[src/rtl/demux1to2_32bit_stream_pkg.sv]
// Shared defaults and slot-state encoding for the 1-to-2 stream demultiplexer.
package demux1to2_32bit_stream_pkg;

   localparam int WIDTH_DEF     = 32;
   localparam int CNT_WIDTH_DEF = 16;

   typedef enum logic {
      SLOT_EMPTY = 1'b0,
      SLOT_FULL  = 1'b1
   } slot_state_e;

endpackage

[src/rtl/demux1to2_32bit_stream_if.sv]
// Handshake bundle between the input source, the demux and its two output sinks.
interface demux1to2_32bit_stream_if #(
   parameter int WIDTH     = 32,
   parameter int CNT_WIDTH = 16
);
   logic [WIDTH-1:0]     In_Data;
   logic                 In_Sel;
   logic                 In_Valid;
   logic                 In_Ready;
   logic [WIDTH-1:0]     Out0_Data;
   logic                 Out0_Valid;
   logic                 Out0_Ready;
   logic [WIDTH-1:0]     Out1_Data;
   logic                 Out1_Valid;
   logic                 Out1_Ready;
   logic [CNT_WIDTH-1:0] Count0;
   logic [CNT_WIDTH-1:0] Count1;

   modport slave (
      input  In_Data, In_Sel, In_Valid, Out0_Ready, Out1_Ready,
      output In_Ready, Out0_Data, Out0_Valid, Out1_Data, Out1_Valid, Count0, Count1
   );

   modport master (
      output In_Data, In_Sel, In_Valid, Out0_Ready, Out1_Ready,
      input  In_Ready, Out0_Data, Out0_Valid, Out1_Data, Out1_Valid, Count0, Count1
   );
endinterface

[src/rtl/demux1to2_32bit_stream_slot.sv]
// Single-entry output slot: data register, EMPTY/FULL state flop and a wrapping
// delivered-word counter. Can_Load says the slot may be written this cycle.
module demux_out_slot
   import demux1to2_32bit_stream_pkg::*;
#(
   parameter int WIDTH     = WIDTH_DEF,
   parameter int CNT_WIDTH = CNT_WIDTH_DEF
) (
   input  logic                 Clk,
   input  logic                 Reset,
   input  logic                 Load,
   input  logic [WIDTH-1:0]     Load_Data,
   input  logic                 Out_Ready,
   output logic [WIDTH-1:0]     Out_Data,
   output logic                 Out_Valid,
   output logic [CNT_WIDTH-1:0] Count,
   output logic                 Can_Load
);

   slot_state_e          state_r;
   slot_state_e          state_nxt_s;
   logic [WIDTH-1:0]     data_r;
   logic [CNT_WIDTH-1:0] count_r;
   logic                 drain_s;

   // Drain/load qualification and next slot state
   always_comb begin
      drain_s     = 1'b0;
      can_load_default();
      state_nxt_s = state_r;
      case (state_r)
         SLOT_EMPTY: begin
            if (Load) state_nxt_s = SLOT_FULL;
            else      state_nxt_s = SLOT_EMPTY;
         end
         SLOT_FULL: begin
            drain_s = Out_Ready;
            if (Load)           state_nxt_s = SLOT_FULL;
            else if (Out_Ready) state_nxt_s = SLOT_EMPTY;
            else                state_nxt_s = SLOT_FULL;
         end
         default: state_nxt_s = SLOT_EMPTY;
      endcase
      Can_Load = (state_r == SLOT_EMPTY) | drain_s;
   end

   function automatic void can_load_default();
   endfunction

   // Slot state register
   always_ff @(posedge Clk) begin
      if (Reset) state_r <= SLOT_EMPTY;
      else       state_r <= state_nxt_s;
   end

   // Data register; a load while draining replaces the outgoing word
   always_ff @(posedge Clk) begin
      if (Reset)     data_r <= {WIDTH{1'b0}};
      else if (Load) data_r <= Load_Data;
      else           data_r <= data_r;
   end

   // Delivered-word counter, wraps silently
   always_ff @(posedge Clk) begin
      if (Reset)        count_r <= {CNT_WIDTH{1'b0}};
      else if (drain_s) count_r <= count_r + {{(CNT_WIDTH-1){1'b0}}, 1'b1};
      else              count_r <= count_r;
   end

   assign Out_Data  = data_r;
   assign Out_Valid = (state_r == SLOT_FULL);
   assign Count     = count_r;

endmodule

[src/rtl/demux1to2_32bit_stream.sv]
// Registered 1-to-2 stream demultiplexer: In_Sel steers each accepted word into
// one of two independent single-entry output slots.
module demux1to2_32bit_stream
   import demux1to2_32bit_stream_pkg::*;
#(
   parameter int WIDTH     = WIDTH_DEF,
   parameter int CNT_WIDTH = CNT_WIDTH_DEF
) (
   input  logic                   Clk,
   input  logic                   Reset,
   demux1to2_32bit_stream_if.slave bus
);

   logic can_load0_s;
   logic can_load1_s;
   logic in_ready_s;
   logic load0_s;
   logic load1_s;

   // Ready follows only the targeted slot, so a stalled channel never blocks the other
   always_comb begin
      in_ready_s = 1'b0;
      load0_s    = 1'b0;
      load1_s    = 1'b0;
      if (Reset) begin
         in_ready_s = 1'b0;
      end else begin
         if (bus.In_Sel) in_ready_s = can_load1_s;
         else            in_ready_s = can_load0_s;
      end
      load0_s = bus.In_Valid & in_ready_s & ~bus.In_Sel;
      load1_s = bus.In_Valid & in_ready_s &  bus.In_Sel;
   end

   assign bus.In_Ready = in_ready_s;

   demux_out_slot #(.WIDTH(WIDTH), .CNT_WIDTH(CNT_WIDTH)) u_slot0 (
      .Clk       (Clk),
      .Reset     (Reset),
      .Load      (load0_s),
      .Load_Data (bus.In_Data),
      .Out_Ready (bus.Out0_Ready),
      .Out_Data  (bus.Out0_Data),
      .Out_Valid (bus.Out0_Valid),
      .Count     (bus.Count0),
      .Can_Load  (can_load0_s)
   );

   demux_out_slot #(.WIDTH(WIDTH), .CNT_WIDTH(CNT_WIDTH)) u_slot1 (
      .Clk       (Clk),
      .Reset     (Reset),
      .Load      (load1_s),
      .Load_Data (bus.In_Data),
      .Out_Ready (bus.Out1_Ready),
      .Out_Data  (bus.Out1_Data),
      .Out_Valid (bus.Out1_Valid),
      .Count     (bus.Count1),
      .Can_Load  (can_load1_s)
   );

endmodule

[src/flat_wrapper.sv]
// flat-port wrapper written by rule: the top's interface ports become plain ports
module demux1to2_32bit_stream_flat import demux1to2_32bit_stream_pkg::*;
#(
   parameter int WIDTH     = WIDTH_DEF,
   parameter int CNT_WIDTH = CNT_WIDTH_DEF
)
  (Clk, Reset, bus_In_Data, bus_In_Sel, bus_In_Valid, bus_Out0_Ready, bus_Out1_Ready, bus_In_Ready, bus_Out0_Data, bus_Out0_Valid, bus_Out1_Data, bus_Out1_Valid, bus_Count0, bus_Count1);
  demux1to2_32bit_stream_if #(.WIDTH(WIDTH), .CNT_WIDTH(CNT_WIDTH)) bus_i ();
  input  logic Clk;
  input  logic Reset;
  input wire logic [$bits(bus_i.In_Data)-1:0] bus_In_Data;
  input wire logic [$bits(bus_i.In_Sel)-1:0] bus_In_Sel;
  input wire logic [$bits(bus_i.In_Valid)-1:0] bus_In_Valid;
  input wire logic [$bits(bus_i.Out0_Ready)-1:0] bus_Out0_Ready;
  input wire logic [$bits(bus_i.Out1_Ready)-1:0] bus_Out1_Ready;
  output wire logic [$bits(bus_i.In_Ready)-1:0] bus_In_Ready;
  output wire logic [$bits(bus_i.Out0_Data)-1:0] bus_Out0_Data;
  output wire logic [$bits(bus_i.Out0_Valid)-1:0] bus_Out0_Valid;
  output wire logic [$bits(bus_i.Out1_Data)-1:0] bus_Out1_Data;
  output wire logic [$bits(bus_i.Out1_Valid)-1:0] bus_Out1_Valid;
  output wire logic [$bits(bus_i.Count0)-1:0] bus_Count0;
  output wire logic [$bits(bus_i.Count1)-1:0] bus_Count1;
  assign bus_i.In_Data = bus_In_Data;
  assign bus_i.In_Sel = bus_In_Sel;
  assign bus_i.In_Valid = bus_In_Valid;
  assign bus_i.Out0_Ready = bus_Out0_Ready;
  assign bus_i.Out1_Ready = bus_Out1_Ready;
  assign bus_In_Ready = bus_i.In_Ready;
  assign bus_Out0_Data = bus_i.Out0_Data;
  assign bus_Out0_Valid = bus_i.Out0_Valid;
  assign bus_Out1_Data = bus_i.Out1_Data;
  assign bus_Out1_Valid = bus_i.Out1_Valid;
  assign bus_Count0 = bus_i.Count0;
  assign bus_Count1 = bus_i.Count1;
  demux1to2_32bit_stream #(.WIDTH(WIDTH), .CNT_WIDTH(CNT_WIDTH)) u_core (.Clk(Clk), .Reset(Reset), .bus(bus_i));
endmodule
[config.mk]
export PLATFORM = ihp-sg13g2
export DESIGN_NAME = demux1to2_32bit_stream_flat
export DESIGN_NICKNAME = d
export VERILOG_FILES = /design/src/rtl/demux1to2_32bit_stream_pkg.sv /design/src/rtl/demux1to2_32bit_stream_if.sv /design/src/rtl/demux1to2_32bit_stream_slot.sv /design/src/rtl/demux1to2_32bit_stream.sv /design/src/flat_wrapper.sv
export SDC_FILE = /design/constraint.sdc
export NUM_CORES = 1
export LEC_CHECK = 0
export BUFFER_PORTS_ARGS = -buffer_cell sg13g2_buf_2
export CAP_MARGIN = 30
export CORE_UTILIZATION = 28
export DETAILED_ROUTE_END_ITERATION = 12
export GPL_ROUTABILITY_DRIVEN = 1
export PLACE_DENSITY = 0.59
export REMOVE_ABC_BUFFERS = 1
export SYNTH_ARGS = -nofsm -noshare
export SYNTH_HDL_FRONTEND = slang
export SYNTH_SLANG_ARGS = --single-unit
[constraint.sdc]
create_clock -name Clk -period 1 [get_ports Clk]
set_input_delay 0.2 -clock Clk [delete_from_list [all_inputs] [get_ports Clk]]
set_output_delay 0.2 -clock Clk [all_outputs]
set_load 0.02 [all_outputs]
==> summary.md, run 1 <==
| Metric | Value |
|---|---|
| Worst endpoint required time | roughly 0.80 ns |
| Flop pwr share | between 50% and 60% |
| Worst R2R Start | u_core.u_slot1.Out_Valid |
| R2r setup slk | -0.05 ns |
| Total power | just under 10 mW |
| Largest family of logic cells by synthesized area | simple AND/OR/NAND/NOR gates |
| Initial Util | roughly 29% |
| Vias | just under 4000 |
| Core ar. | between 20000 and 30000 um^2 |
| PwrDens | 760 nW/um^2 |
| Max Freq | around 940 MHz |
| Fraction of layout cells with a size suffix above 1 | 45.0% |
| Failing checks | max-fanout violations, negative setup slack |
| Tap Cells | 0 |
| Yosys cell types | 28 |
| Crit path capture type | primary output |
| Vias in the first global route | 4236 |
| WP data arrival | between 0.8 and 0.9 ns |
| Sequential area share after synthesis | between 50% and 60% |
| # rows | between 40 and 50 |
| Hold path depth | 3 |
| XOR/XNOR Fraction of Synth Area | 3.41% |
| Final worst path period need | 1.06 ns |
| Leakage | 1050 nW |
| Clock skew | between 0.002 and 0.003 ns |
| Final setup margin | -0.0611 ns |
| Worst r2r path cells | 9 |
| Die footprint | about 42000 um^2 |
| Wl on Metal2 | 10600 um |
| Largest buffer count on any clock path | 2 |
| Max-fanout violation count | 1 |
| Synth Warn # | 1 |
| Largest net degree at the start of global routing | 17 |
| Final number of setup-violating endpoints | 22 |
| Worst-skew pair later-pin latency | 0.29 ns |
| WL Metal4 | ~130 um |
| Hold-fix buffers at CTS | 0 |
| Routability cong. | between 0.5 and 0.6 |
| Dpl cell area | 10700 um^2 |
| RSZ-0062 raised after global routing | yes |
| Mux share of post-synthesis cell area | less than 1% |
| WHS | approximately 0.086 ns |
| Mapped cell area | a little over 8000 um^2 |
| Slew Limit Fails | 0 |
| Final WL | ~19000 um |
| IO Pins | 137 |
| CTS tree | done |
| Slew @ Worst Pin | 0.241 ns |
| Max_cap viols | 0 |
| Final instance area | 12800 um^2 |
| Yosys reg bits | around 100 |
| Setup TNS | -0.670 ns |
| Routed Antenna Nets | 0 |
| CP max FO | 2 |
| First-pass GRT wire length | roughly 29000 um |
| Num CTS Buffers | 17 |
| VDD IR max | around 9.8 mV |
| Startpoint Class | flip-flop |
| Fin crit share | 106% |
| Post-DR wirelength/cell | about 24 um |
| Antenna cells | 0 |
| Compound-Gate Fraction of Synth Area | under 10% |
| CTS clk-pin slew, worst paths | 0.03 ns |
| Placed insts | 760 |
| Metal3 routed WL | ~8500 um |
| CTS H-tree lvls | 4 |
| Die Ht | 205 um |
| Area Overhead vs Synth | 58.6% |
| Die width | approximately 210 um |
| Slew margin rel. | between 90% and 100% |
| Drt initial violations | 135 |
| Vias per cell | ~4.9 |
| Multi-input logic area | around 3600 um^2 |
| Simple-gate area share of the yosys netlist | between 20 and 25% |
| Port Buffers | between 100 and 150 |
| Critical path class | flip-flop to primary output |
| Clock root cell | buf_8 |
| Syn Inst Count | 464 |
| Internal power | just over 8 mW |
| Total GRT Usage | under 10% |
| Sw Ratio | approximately 17% |
| Comb pwr share | under 10% |
| Fill cell count | roughly 1700 |
| Worst r2r dst | u_core.u_slot1.Out_Data[28] |
| HPWL Detailed | about 15000 um |
| Nets | approximately 840 |
| CTS Sinks | 98 |
| Aggregate global routing overflow | 0 |
| Outcome | finished, violations left |
| DRC violations left | 0 |
| NetSw | 1.62 mW |
| Post-route insts no fill | around 800 |
| HP Start | bus_In_Data[23] |
| Worst Hold End | u_core.u_slot1.Out_Data[23] |
| DR pass1 iterations | 4 |
| Fin. Hold Viols | 0 |
| Antenna violations before repair | 0 |
| Register area | approximately 4800 um^2 |
| Synthesized area per cell | roughly 17 um^2 |
| Hold crit path type | primary input to flip-flop |
| Clock share of power | a little under two fifths |
==> metrics by stage <==
step / worst slack [ns] / util, %
floorplan: -0.356 / -
global placement: -0.0619 / 38.1
detailed placement: -0.0854 / 38.1
CTS: -0.0947 / 41.5
global route: -0.129 / 45.6
finish: -0.0611 / 45.6
==> cell families (layout without fill, tap and decap cells) <==
kind of cell              after synthesis  count (layout)
DFF                                    98              98
buffers and inverters                  38             288
and+or+nand+nor                       218             218
other                                   1              98
AOI/OAI and AO/OA                      88              88
xor gates and xnor gates               19              19
muxes                                   2               2
==> critical path: stages (launching register included) <==
cell and delay (ns):
dfrbpq_2 0.19, nand2b_1 0.08, buf_2 0.10, a21oi_2 0.06
nor2_2 0.05, buf_8 0.08
==> worst max path at each step <==
stage / from / endpoint / slack, ns
2_1_floorplan: u_core.u_slot0.Out_Valid / u_core.u_slot0.Out_Data[0] / -0.36
3_3_place_gp: bus_In_Valid / u_core.u_slot1.Out_Data[12] / -0.06
3_5_place_dp: bus_In_Valid / u_core.u_slot1.Out_Data[1] / -0.09
4_1_cts: u_core.u_slot1.Out_Valid / bus_In_Ready / -0.09
5_1_grt: u_core.u_slot1.Out_Valid / bus_In_Ready / -0.13
6_report: u_core.u_slot1.Out_Valid / bus_In_Ready / -0.06
==> final cells by class <==
class	count	share of cell area [%]
flip-flops and latches	98	37.5
multi-input cells	327	27.7
repair buffers	251	22.6
clock buffers	17	5.84
tie cells	98	5.54
clock inverters	14	0.594
inverters	6	0.254
==> per-layer routing <==
layer   vias up  share of wire [%]  GRT usage, %
Metal1     2211                  -             -
Metal2     1734                 55          14.5
Metal3       27                 44          10.2
Metal4        0               0.68             0
Metal5        -                  0             0
==> cell usage in the layout (no fill, tap or decap), types with 3 or more instances in the layout <==
master      n
xor2_1     13
dfrbpq_2    8
tiehi      98
inv_1      20
o21ai_1    10
or3_1       9
buf_4       6
buf_8      19
and2_1      3
buf_2     157
a21oi_1    16
a21oi_2    62
nor2_1     24
nand2_2    77
dfrbpq_1   90
and4_1      3
buf_1      58
xnor2_1     6
nand4_1    15
nand2_1    61
buf_16     28
nand3_1    10
==> state kept, by name (all words and copies together) (netlist names) <==
name                      flops
u_core.u_slot1.Count         16
u_core.u_slot1.Out_Data      32
u_core.u_slot0.Out_Data      32
u_core.u_slot0.Out_Valid      1
u_core.u_slot1.Out_Valid      1
u_core.u_slot0.Count         16
==> synthesized netlist by cell type <==
cell type  number  share of area (%)
nand2_1       138                 12
dfrbpq_1       98                 59
a21oi_1        78                8.7
nor2_1         25                2.2
buf_1          21                1.9
nand4_1        15                2.0
xor2_1         13                2.3
nand3_1        10                1.1
o21ai_1        10                1.1
or3_1           9                1.4
inv_1           6               0.40
xnor2_1         6                1.1
buf_8           5                1.5
and4_1          4               0.72
buf_2           4               0.45
and2_1          3               0.34
nor2b_1         3               0.34
and3_1          2               0.31
buf_4           2               0.36
mux2_1          2               0.45
nand2b_1        2               0.22
nor4_2          2               0.54
and3_2          1               0.16
nand3b_1        1               0.16
nor3_1          1               0.11
or2_1           1               0.11
or4_1           1               0.18
tiehi           1              0.090
==> timing repair <==
item / CTS / global route
setup buffers: 7 / 15
gates resized for setup: 14 / 186
pin swaps: 12 / 92
endpoints found under the setup margin: 9 / 91
cloned: 0 / 0
==> power by group through the flow <==
stage / Clock (mW) / Sequential [mW] / Combinational [mW]
floorplan: 0 / 5.54 / 0.123
global placement: 0 / 5.49 / 0.479
detailed placement: 0 / 5.49 / 0.479
CTS: 3.78 / 5.44 / 0.497
global route: 3.92 / 5.45 / 0.691
finish: 3.68 / 5.45 / 0.634
(Power assumes the default switching activity.)
==> run 2, diff against run 1 <==
--- a/config.mk
+++ b/config.mk
@@ -5,6 +5,7 @@
 export SDC_FILE = /design/constraint.sdc
 export NUM_CORES = 1
 export LEC_CHECK = 0
+export ABC_AREA = 1
 export BUFFER_PORTS_ARGS = -buffer_cell sg13g2_buf_2
 export CAP_MARGIN = 30
 export CORE_UTILIZATION = 28
@@ -12,6 +13,7 @@
 export GPL_ROUTABILITY_DRIVEN = 1
 export PLACE_DENSITY = 0.59
 export REMOVE_ABC_BUFFERS = 1
+export SKIP_LAST_GASP = 1
 export SYNTH_ARGS = -nofsm -noshare
 export SYNTH_HDL_FRONTEND = slang
 export SYNTH_SLANG_ARGS = --single-unit
==> run 2 against run 1 <==
Effect of this change: final area decreased by 3.7%; wire length is 12% lower; utilization rose by 0.53 points; critical path type is now flip-flop to flip-flop; sequential share of layout area grew 1.4 points; first-iteration DRC count down 25%; final cell count grew 0.74%; fmax fell by 19%; largest cell class unchanged; the run still ends with max-fanout violations, negative setup slack unresolved; critical path depth up 4; worst setup slack worse by 0.25 ns; flip-flop and latch count unchanged; sequential power increased by 1%; clock skew is 0.0078 ns higher.
==> summary.md, run 2 <==
| Metric | Value |
|---|---|
| Failing checks | max-fanout violations, negative setup slack (unchanged) |
| Dpl cell area | 10600 um^2 (was 10700 um^2) |
| Vias | 3727 (was 3972) |
| Top_reg_cell synth | dfrbpq_1 (unchanged) |
| Fin. Hold Viols | 0 (unchanged) |
| Max_cap viols | 0 (unchanged) |
| RSZ-0062 raised after global routing | yes (unchanged) |
| # rows | 43 (was 44) |
| Die width | 201 um (was 205 um) |
| Slew margin rel. | 92.6% (was 90.4%) |
| Routability cong. | 0.541 (was 0.534) |
| Num CTS Buffers | 17 (unchanged) |
| Startpoint Class | flip-flop (unchanged) |
| Final WL | 16800 um (was 19200 um) |
| Clock skew | 0.0107 ns (was 0.00288 ns) |
| CTS tree | done (unchanged) |
| Area Overhead vs Synth | 60.7% (was 58.6%) |
| Leakage | 989 nW (was 1050 nW) |
| CTS Sinks | 98 (unchanged) |
| Slew @ Worst Pin | 0.186 ns (was 0.241 ns) |
| Antenna cells | 0 (unchanged) |
| Vias per cell | 4.56 (was 4.90) |
| Largest net degree at the start of global routing | 17 (unchanged) |
| Mapped cell area | 7700 um^2 (was 8100 um^2) |
| Nets | 843 (was 837) |
| Clock root cell | buf_8 (unchanged) |
| Antenna violations before repair | 0 (unchanged) |
| CTS H-tree lvls | 4 (unchanged) |
| Final instance area | 12400 um^2 (was 12800 um^2) |
| Port Buffers | 136 (unchanged) |
| Final number of setup-violating endpoints | 86 (was 22) |
| Die Ht | 201 um (was 205 um) |
| WP data arrival | 1.51 ns (was 0.86 ns) |
| Die footprint | 40300 um^2 (was 42000 um^2) |
| DRC violations left | 0 (unchanged) |
| HPWL Detailed | 13300 um (was 14700 um) |
| Final setup margin | -0.307 ns (was -0.0611 ns) |
| Largest buffer count on any clock path | 2 (unchanged) |
| Initial Util | 28.7% (about the same) |
| Core ar. | 26800 um^2 (was 28200 um^2) |
| Fin crit share | 131% (was 106%) |
| Yosys reg bits | 98 (unchanged) |
| Setup TNS | -16.63 ns (was -0.670 ns) |
| Syn Inst Count | 461 (was 464) |
| PwrDens | 800 nW/um^2 (was 760 nW/um^2) |
| CP max FO | 5 (was 2) |
| Vias in the first global route | 3891 (was 4236) |
| Outcome | finished, violations left (unchanged) |
| Area leader, netlist | dfrbpq_1 (unchanged) |
| IO Pins | 137 (unchanged) |
| Crit path capture type | flip-flop (was primary output) |
| Synth Warn # | 1 (unchanged) |
| Aggregate global routing overflow | 0 (unchanged) |
| Most frequent cell after synthesis | dfrbpq_1 (was nand2_1) |
| Hold crit path type | primary input to flip-flop (unchanged) |
| Yosys cell types | 21 (was 28) |
| Top cells by area, synth | dfrbpq_1 (62%), a21oi_1 (8.1%), o21ai_1 (7.8%) (was dfrbpq_1 (59%), nand2_1 (12%), a21oi_1 (8.7%)) |
| Area share of the largest cell type after synthesis | 62.4% (was 59.3%) |
| Slew Limit Fails | 0 (unchanged) |
| Max-fanout violation count | 1 (unchanged) |
| Final worst path period need | 1.31 ns (was 1.06 ns) |
| Total power | 9.89 mW (was 9.76 mW) |
| Fill cell count | 1631 (was 1724) |
| Worst-skew pair later-pin latency | 0.31 ns (was 0.29 ns) |
| Post-route insts no fill | 817 (was 811) |
| Max Freq | 765 MHz (was 942 MHz) |
| Post-DR wirelength/cell | 20.6 um (was 23.6 um) |
| Routed Antenna Nets | 0 (unchanged) |
| Synth cell count leaders | dfrbpq_1 (98), inv_1 (89), a21oi_1 (69) (was nand2_1 (138), dfrbpq_1 (98), a21oi_1 (78)) |
| WHS | 0.0924 ns (was 0.0862 ns) |
| Commonest non-fill, non-tap cell in the layout | buf_2 (unchanged) |
| Drt initial violations | 101 (was 135) |
| Critical path class | flip-flop to flip-flop (was flip-flop to primary output) |
| Placed insts | 773 (was 760) |
| Synthesized area per cell | 16.7 um^2 (was 17.4 um^2) |
| Most frequent cells in the layout | buf_2 (145), inv_1 (99), tiehi (98) (was buf_2 (157), tiehi (98), dfrbpq_1 (90)) |
| Worst endpoint required time | 1.20 ns (was 0.80 ns) |
| CTS clk-pin slew, worst paths | 0.03 ns (about the same) |
| Total GRT Usage | 5.62% (was 6.08%) |
| Worst slack, placed | -0.371 ns (was -0.0854 ns) |
| DR pass1 iterations | 4 (unchanged) |
| Sequential area share after synthesis | 62.4% (was 59.3%) |
| VDD IR max | 24.5 mV (was 9.82 mV) |
| Fraction of layout cells with a size suffix above 1 | 31.0% (was 45.0%) |
| Finished Core Util | 46.1% (was 45.6%) |
| First-pass GRT wire length | 25000 um (was 28700 um) |
| Tap Cells | 0 (unchanged) |
==> run 2: per-layer routing <==
| metal | up-vias | share of wire (%) | global-route usage [%] | routed length (um) |
|---|---|---|---|---|
| Metal5 | - | 0 | 0 | 0 |
| Metal4 | 0 | 0.39 | 0 | 65 |
| Metal3 | 13 | 45 | 9.42 | 7600 |
| Metal2 | 1533 | 54 | 13.5 | 9180 |
| Metal1 | 2181 | - | - | - |
==> run 2: layout make-up <==
cell class	instances	area (um^2)	share of cell area (%)
Clock buffer	17	749	6.06
Clock inverter	14	76.2	0.616
Inverter	89	492	3.98
Multi-Input combinational cell	248	2330	18.9
Sequential cell	98	4810	38.9
Tie cell	98	711	5.75
Timing Repair Buffer	253	3200	25.9
==> run 2: path summary, 6_finish.rpt <==
| path | start | endpoint | slack, ns | cells past startpoint |
|---|---|---|---|---|
| hold / removal | bus_In_Data[11] | u_core.u_slot1.Out_Data[11] | 0.09 | 3 |
| hold reg to reg | u_core.u_slot0.Out_Data[2] | u_core.u_slot0.Out_Data[2] | 0.28 | 2 |
| setup / recovery | u_core.u_slot1.Count[1] | u_core.u_slot1.Count[14] | -0.31 | 9 |
| setup reg to reg | u_core.u_slot1.Count[1] | u_core.u_slot1.Count[14] | -0.31 | 9 |
==> run 2: cell families after synthesis <==
logic type             synth area share [%]
AOI/OAI and AO/OA                      15.9
other                                0.0943
DFF                                    62.4
buffers and inverters                  8.65
and+or+nand+nor                        13.0
==> run 2: timing repair <==
action | CTS | global route
endpoints found under the setup margin | 84 | 94
setup buffers | 7 | 11
gates resized for setup | 51 | 52
pin swaps | 11 | 20
hold buffers | 0 | 0
==> run 2: critical path: stages, from the launching register on <==
cell      delay [ns]
dfrbpq_1        0.18
nand3_1         0.10
nor2b_1         0.11
nand4_1         0.17
nor3_2          0.11
nand4_1         0.11
buf_2           0.11
nor3_2          0.13
a21oi_1         0.10
nor2b_1         0.08
==> run 2: report_power, final <==
| part | switching [mW] | internal, mW |
|---|---|---|
| Clock | 1.21 | 2.44 |
| Sequential | 0.0412 | 5.47 |
| Combinational | 0.366 | 0.357 |
==> run 3, diff against run 2 <==
--- a/config.mk
+++ b/config.mk
@@ -5,7 +5,6 @@
 export SDC_FILE = /design/constraint.sdc
 export NUM_CORES = 1
 export LEC_CHECK = 0
-export ABC_AREA = 1
 export BUFFER_PORTS_ARGS = -buffer_cell sg13g2_buf_2
 export CAP_MARGIN = 30
 export CORE_UTILIZATION = 28
==> run 3 against run 2 <==
Effect of this change: register-to-register slack better by 0.26 ns; critical path type is now flip-flop to primary output; critical endpoint is now bus_In_Ready; total power down 1.4%; largest cell class unchanged; the flow still finishes with violations (max-fanout violations, negative setup slack); critical path depth down 4; clock-buffer cell count unchanged; non-clock buffer count down 4; clock skew down 0.0077 ns.
==> summary.md, run 3 (synthesized netlist as in run 1, its figures left out) <==
| Metric | Value |
|---|---|
| Nets | 835 (was 843) |
| CTS clk-pin slew, worst paths | 0.03 ns (about the same) |
| Tap Cells | 0 (unchanged) |
| Dpl cell area | 10700 um^2 (was 10600 um^2) |
| DRC violations left | 0 (unchanged) |
| Initial Util | 28.7% (about the same) |
| VDD IR max | 8.42 mV (was 24.5 mV) |
| Final WL | 19100 um (was 16800 um) |
| Max Freq | 943 MHz (was 765 MHz) |
| PwrDens | 763 nW/um^2 (was 800 nW/um^2) |
| Fin. Hold Viols | 0 (unchanged) |
| Routability cong. | 0.534 (was 0.541) |
| Fraction of layout cells with a size suffix above 1 | 43.9% (was 31.0%) |
| Commonest non-fill, non-tap cell in the layout | buf_2 (unchanged) |
| Num CTS Buffers | 17 (unchanged) |
| WHS | 0.0847 ns (was 0.0924 ns) |
| CP max stage cell | dfrbpq_2 (was dfrbpq_1) |
| Largest buffer count on any clock path | 2 (unchanged) |
| Worst endpoint required time | 0.80 ns (was 1.20 ns) |
| Die footprint | 42000 um^2 (was 40300 um^2) |
| Largest net degree at the start of global routing | 17 (unchanged) |
| Slew Limit Fails | 0 (unchanged) |
| HP Start | bus_In_Data[23] (was bus_In_Data[11]) |
| Routed Antenna Nets | 0 (unchanged) |
| CP peak stage delay | 0.19 ns (was 0.18 ns) |
| Wl on Metal2 | 10500 um (was 9180 um) |
| Max-fanout violation count | 1 (unchanged) |
| Placed insts | 760 (was 773) |
| Fill cell count | 1725 (was 1631) |
| Slew @ Worst Pin | 0.245 ns (was 0.186 ns) |
| RSZ-0062 raised after global routing | yes (unchanged) |
| WL Metal4 | 145 um (was 65 um) |
| Vias in the first global route | 4227 (was 3891) |
| Drt initial violations | 128 (was 101) |
| CP Cell Sequence | nand2b_1 > buf_2 > a21oi_2 > nor2_2 > buf_8 (was nand3_1 > nor2b_1 > nand4_1 > nor3_2 > nand4_1 > buf_2 > nor3_2 > a21oi_1 > nor2b_1) |
| Slew margin rel. | 90.2% (was 92.6%) |
| CTS Sinks | 98 (unchanged) |
| Post-DR wirelength/cell | 23.6 um (was 20.6 um) |
| CTS H-tree lvls | 4 (unchanged) |
| Metal3 routed WL | 8420 um (was 7600 um) |
| Crit path capture type | primary output (was flip-flop) |
| Worst R2R Start | u_core.u_slot1.Out_Valid (was u_core.u_slot1.Count[1]) |
| Final setup margin | -0.0609 ns (was -0.307 ns) |
| Clock root cell | buf_8 (unchanged) |
| CP max FO | 2 (was 5) |
| Antenna cells | 0 (unchanged) |
| Most frequent cells in the layout | buf_2 (155), tiehi (98), dfrbpq_1 (92) (was buf_2 (145), inv_1 (99), tiehi (98)) |
| Worst-skew pair later-pin latency | 0.29 ns (was 0.31 ns) |
| Die width | 205 um (was 201 um) |
| Max_cap viols | 0 (unchanged) |
| Fin crit share | 106% (was 131%) |
| Failing checks | max-fanout violations, negative setup slack (unchanged) |
| Outcome | finished, violations left (unchanged) |
| DR pass1 iterations | 4 (unchanged) |
| # rows | 44 (was 43) |
| Final number of setup-violating endpoints | 25 (was 86) |
| HPWL Detailed | 14700 um (was 13300 um) |
| Kind of cell adding the most delay to the critical path | flip-flops (was simple AND/OR/NAND/NOR gates) |
| Final worst path period need | 1.06 ns (was 1.31 ns) |
| Core ar. | 28200 um^2 (was 26800 um^2) |
| CTS tree | done (unchanged) |
| Die Ht | 205 um (was 201 um) |
| Post-route insts no fill | 809 (was 817) |
| Aggregate global routing overflow | 0 (unchanged) |
| Critical path class | flip-flop to primary output (was flip-flop to flip-flop) |
| Clock skew | 0.00294 ns (was 0.0107 ns) |
| Startpoint Class | flip-flop (unchanged) |
| Antenna violations before repair | 0 (unchanged) |
| Vias per cell | 4.87 (was 4.56) |
| Area Overhead vs Synth | 58.0% (was 60.7%) |
| Leakage | 1050 nW (was 989 nW) |
| Vias | 3941 (was 3727) |
| IO Pins | 137 (unchanged) |
| Crit path from | u_core.u_slot1.Out_Valid (was u_core.u_slot1.Count[1]) |
| Port Buffers | 136 (unchanged) |
| Total GRT Usage | 6.08% (was 5.62%) |
| Final instance area | 12800 um^2 (was 12400 um^2) |
| Hold crit path type | primary input to flip-flop (unchanged) |
| First-pass GRT wire length | 28600 um (was 25000 um) |
| WP data arrival | 0.86 ns (was 1.51 ns) |
| CP Buf/Inv Count | 2 (was 1) |
## run 3: cell types whose count changed in the layout (fill, tap and decap cells not counted), moves of 8 or more
cell | previous run | this run
nor3_1 | 24 | 0
nand4_1 | 6 | 15
inv_1 | 99 | 20
or3_1 | 0 | 9
nor3_2 | 10 | 1
nor2_2 | 9 | 1
o21ai_1 | 66 | 10
nand2_1 | 10 | 64
a21oi_1 | 66 | 19
buf_8 | 32 | 19
nand2_2 | 7 | 74
buf_2 | 145 | 155
xor2_1 | 0 | 13
a21oi_2 | 3 | 59
## run 3: final cells by class
cell class | instances | area, um^2 | share of cell area, %
Sequential cell | 98 | 4810 | 37.6
Multi-Input combinational cell | 327 | 3530 | 27.6
Timing Repair Buffer | 249 | 2880 | 22.5
Clock buffer | 17 | 749 | 5.86
Tie cell | 98 | 711 | 5.56
Clock inverter | 14 | 76.2 | 0.596
Inverter | 6 | 32.7 | 0.255
## run 3: repair_timing
item / CTS / global route
hold buffers: 0 / 0
pin swaps: 7 / 86
endpoints found under the hold margin: 0 / 0
setup buffers: 7 / 13
setup endpoints to repair: 9 / 91
resized for setup: 12 / 180
## run 3: final timing paths
check	endpoint	slack (ns)	depth (start not counted)
max	bus_In_Ready	-0.06	5
min	u_core.u_slot1.Out_Data[23]	0.08	3
max reg2reg	u_core.u_slot1.Out_Data[31]	-0.05	9
min reg2reg	u_core.u_slot1.Out_Data[7]	0.29	2
## run 3: tightest hold or removal path: cells and delay by family
| family | cells | cell delay [ns] |
|---|---|---|
| AOI/OAI and AO/OA | 1 | 0.04 |
| buffers and inverters | 1 | 0.07 |
| and+or+nand+nor | 1 | 0.03 |
## run 3: through the flow
| stage | worst slack, ns | utilization, % | total power, mW | TNS [ns] |
|---|---|---|---|---|
| after detailed placement | -0.0854 | 38.1 | 5.97 | -2.83 |
| after global placement | -0.0619 | 38.1 | 5.97 | -2.51 |
| final | -0.0609 | 45.4 | 9.75 | -0.743 |
| after CTS | -0.0947 | 41.4 | 9.72 | -0.705 |
| after global routing | -0.129 | 45.4 | 10.1 | -5.07 |
| after floorplan | -0.356 | - | 5.66 | -23.02 |
## run 3: where the power goes
group	switching (mW)	total (mW)	internal, mW
Clock	1.24	3.67	2.44
Sequential	0.0323	5.45	5.42
Combinational	0.345	0.631	0.285
Total	1.62	9.75	8.14
## run 3: layer usage
metal / share of wire [%] / vias up / track usage, %
Metal5: 0 / - / 0
Metal4: 0.76 / 0 / 0
Metal3: 44 / 25 / 10.2
Metal2: 55 / 1707 / 14.5
Metal1: - / 2209 / -
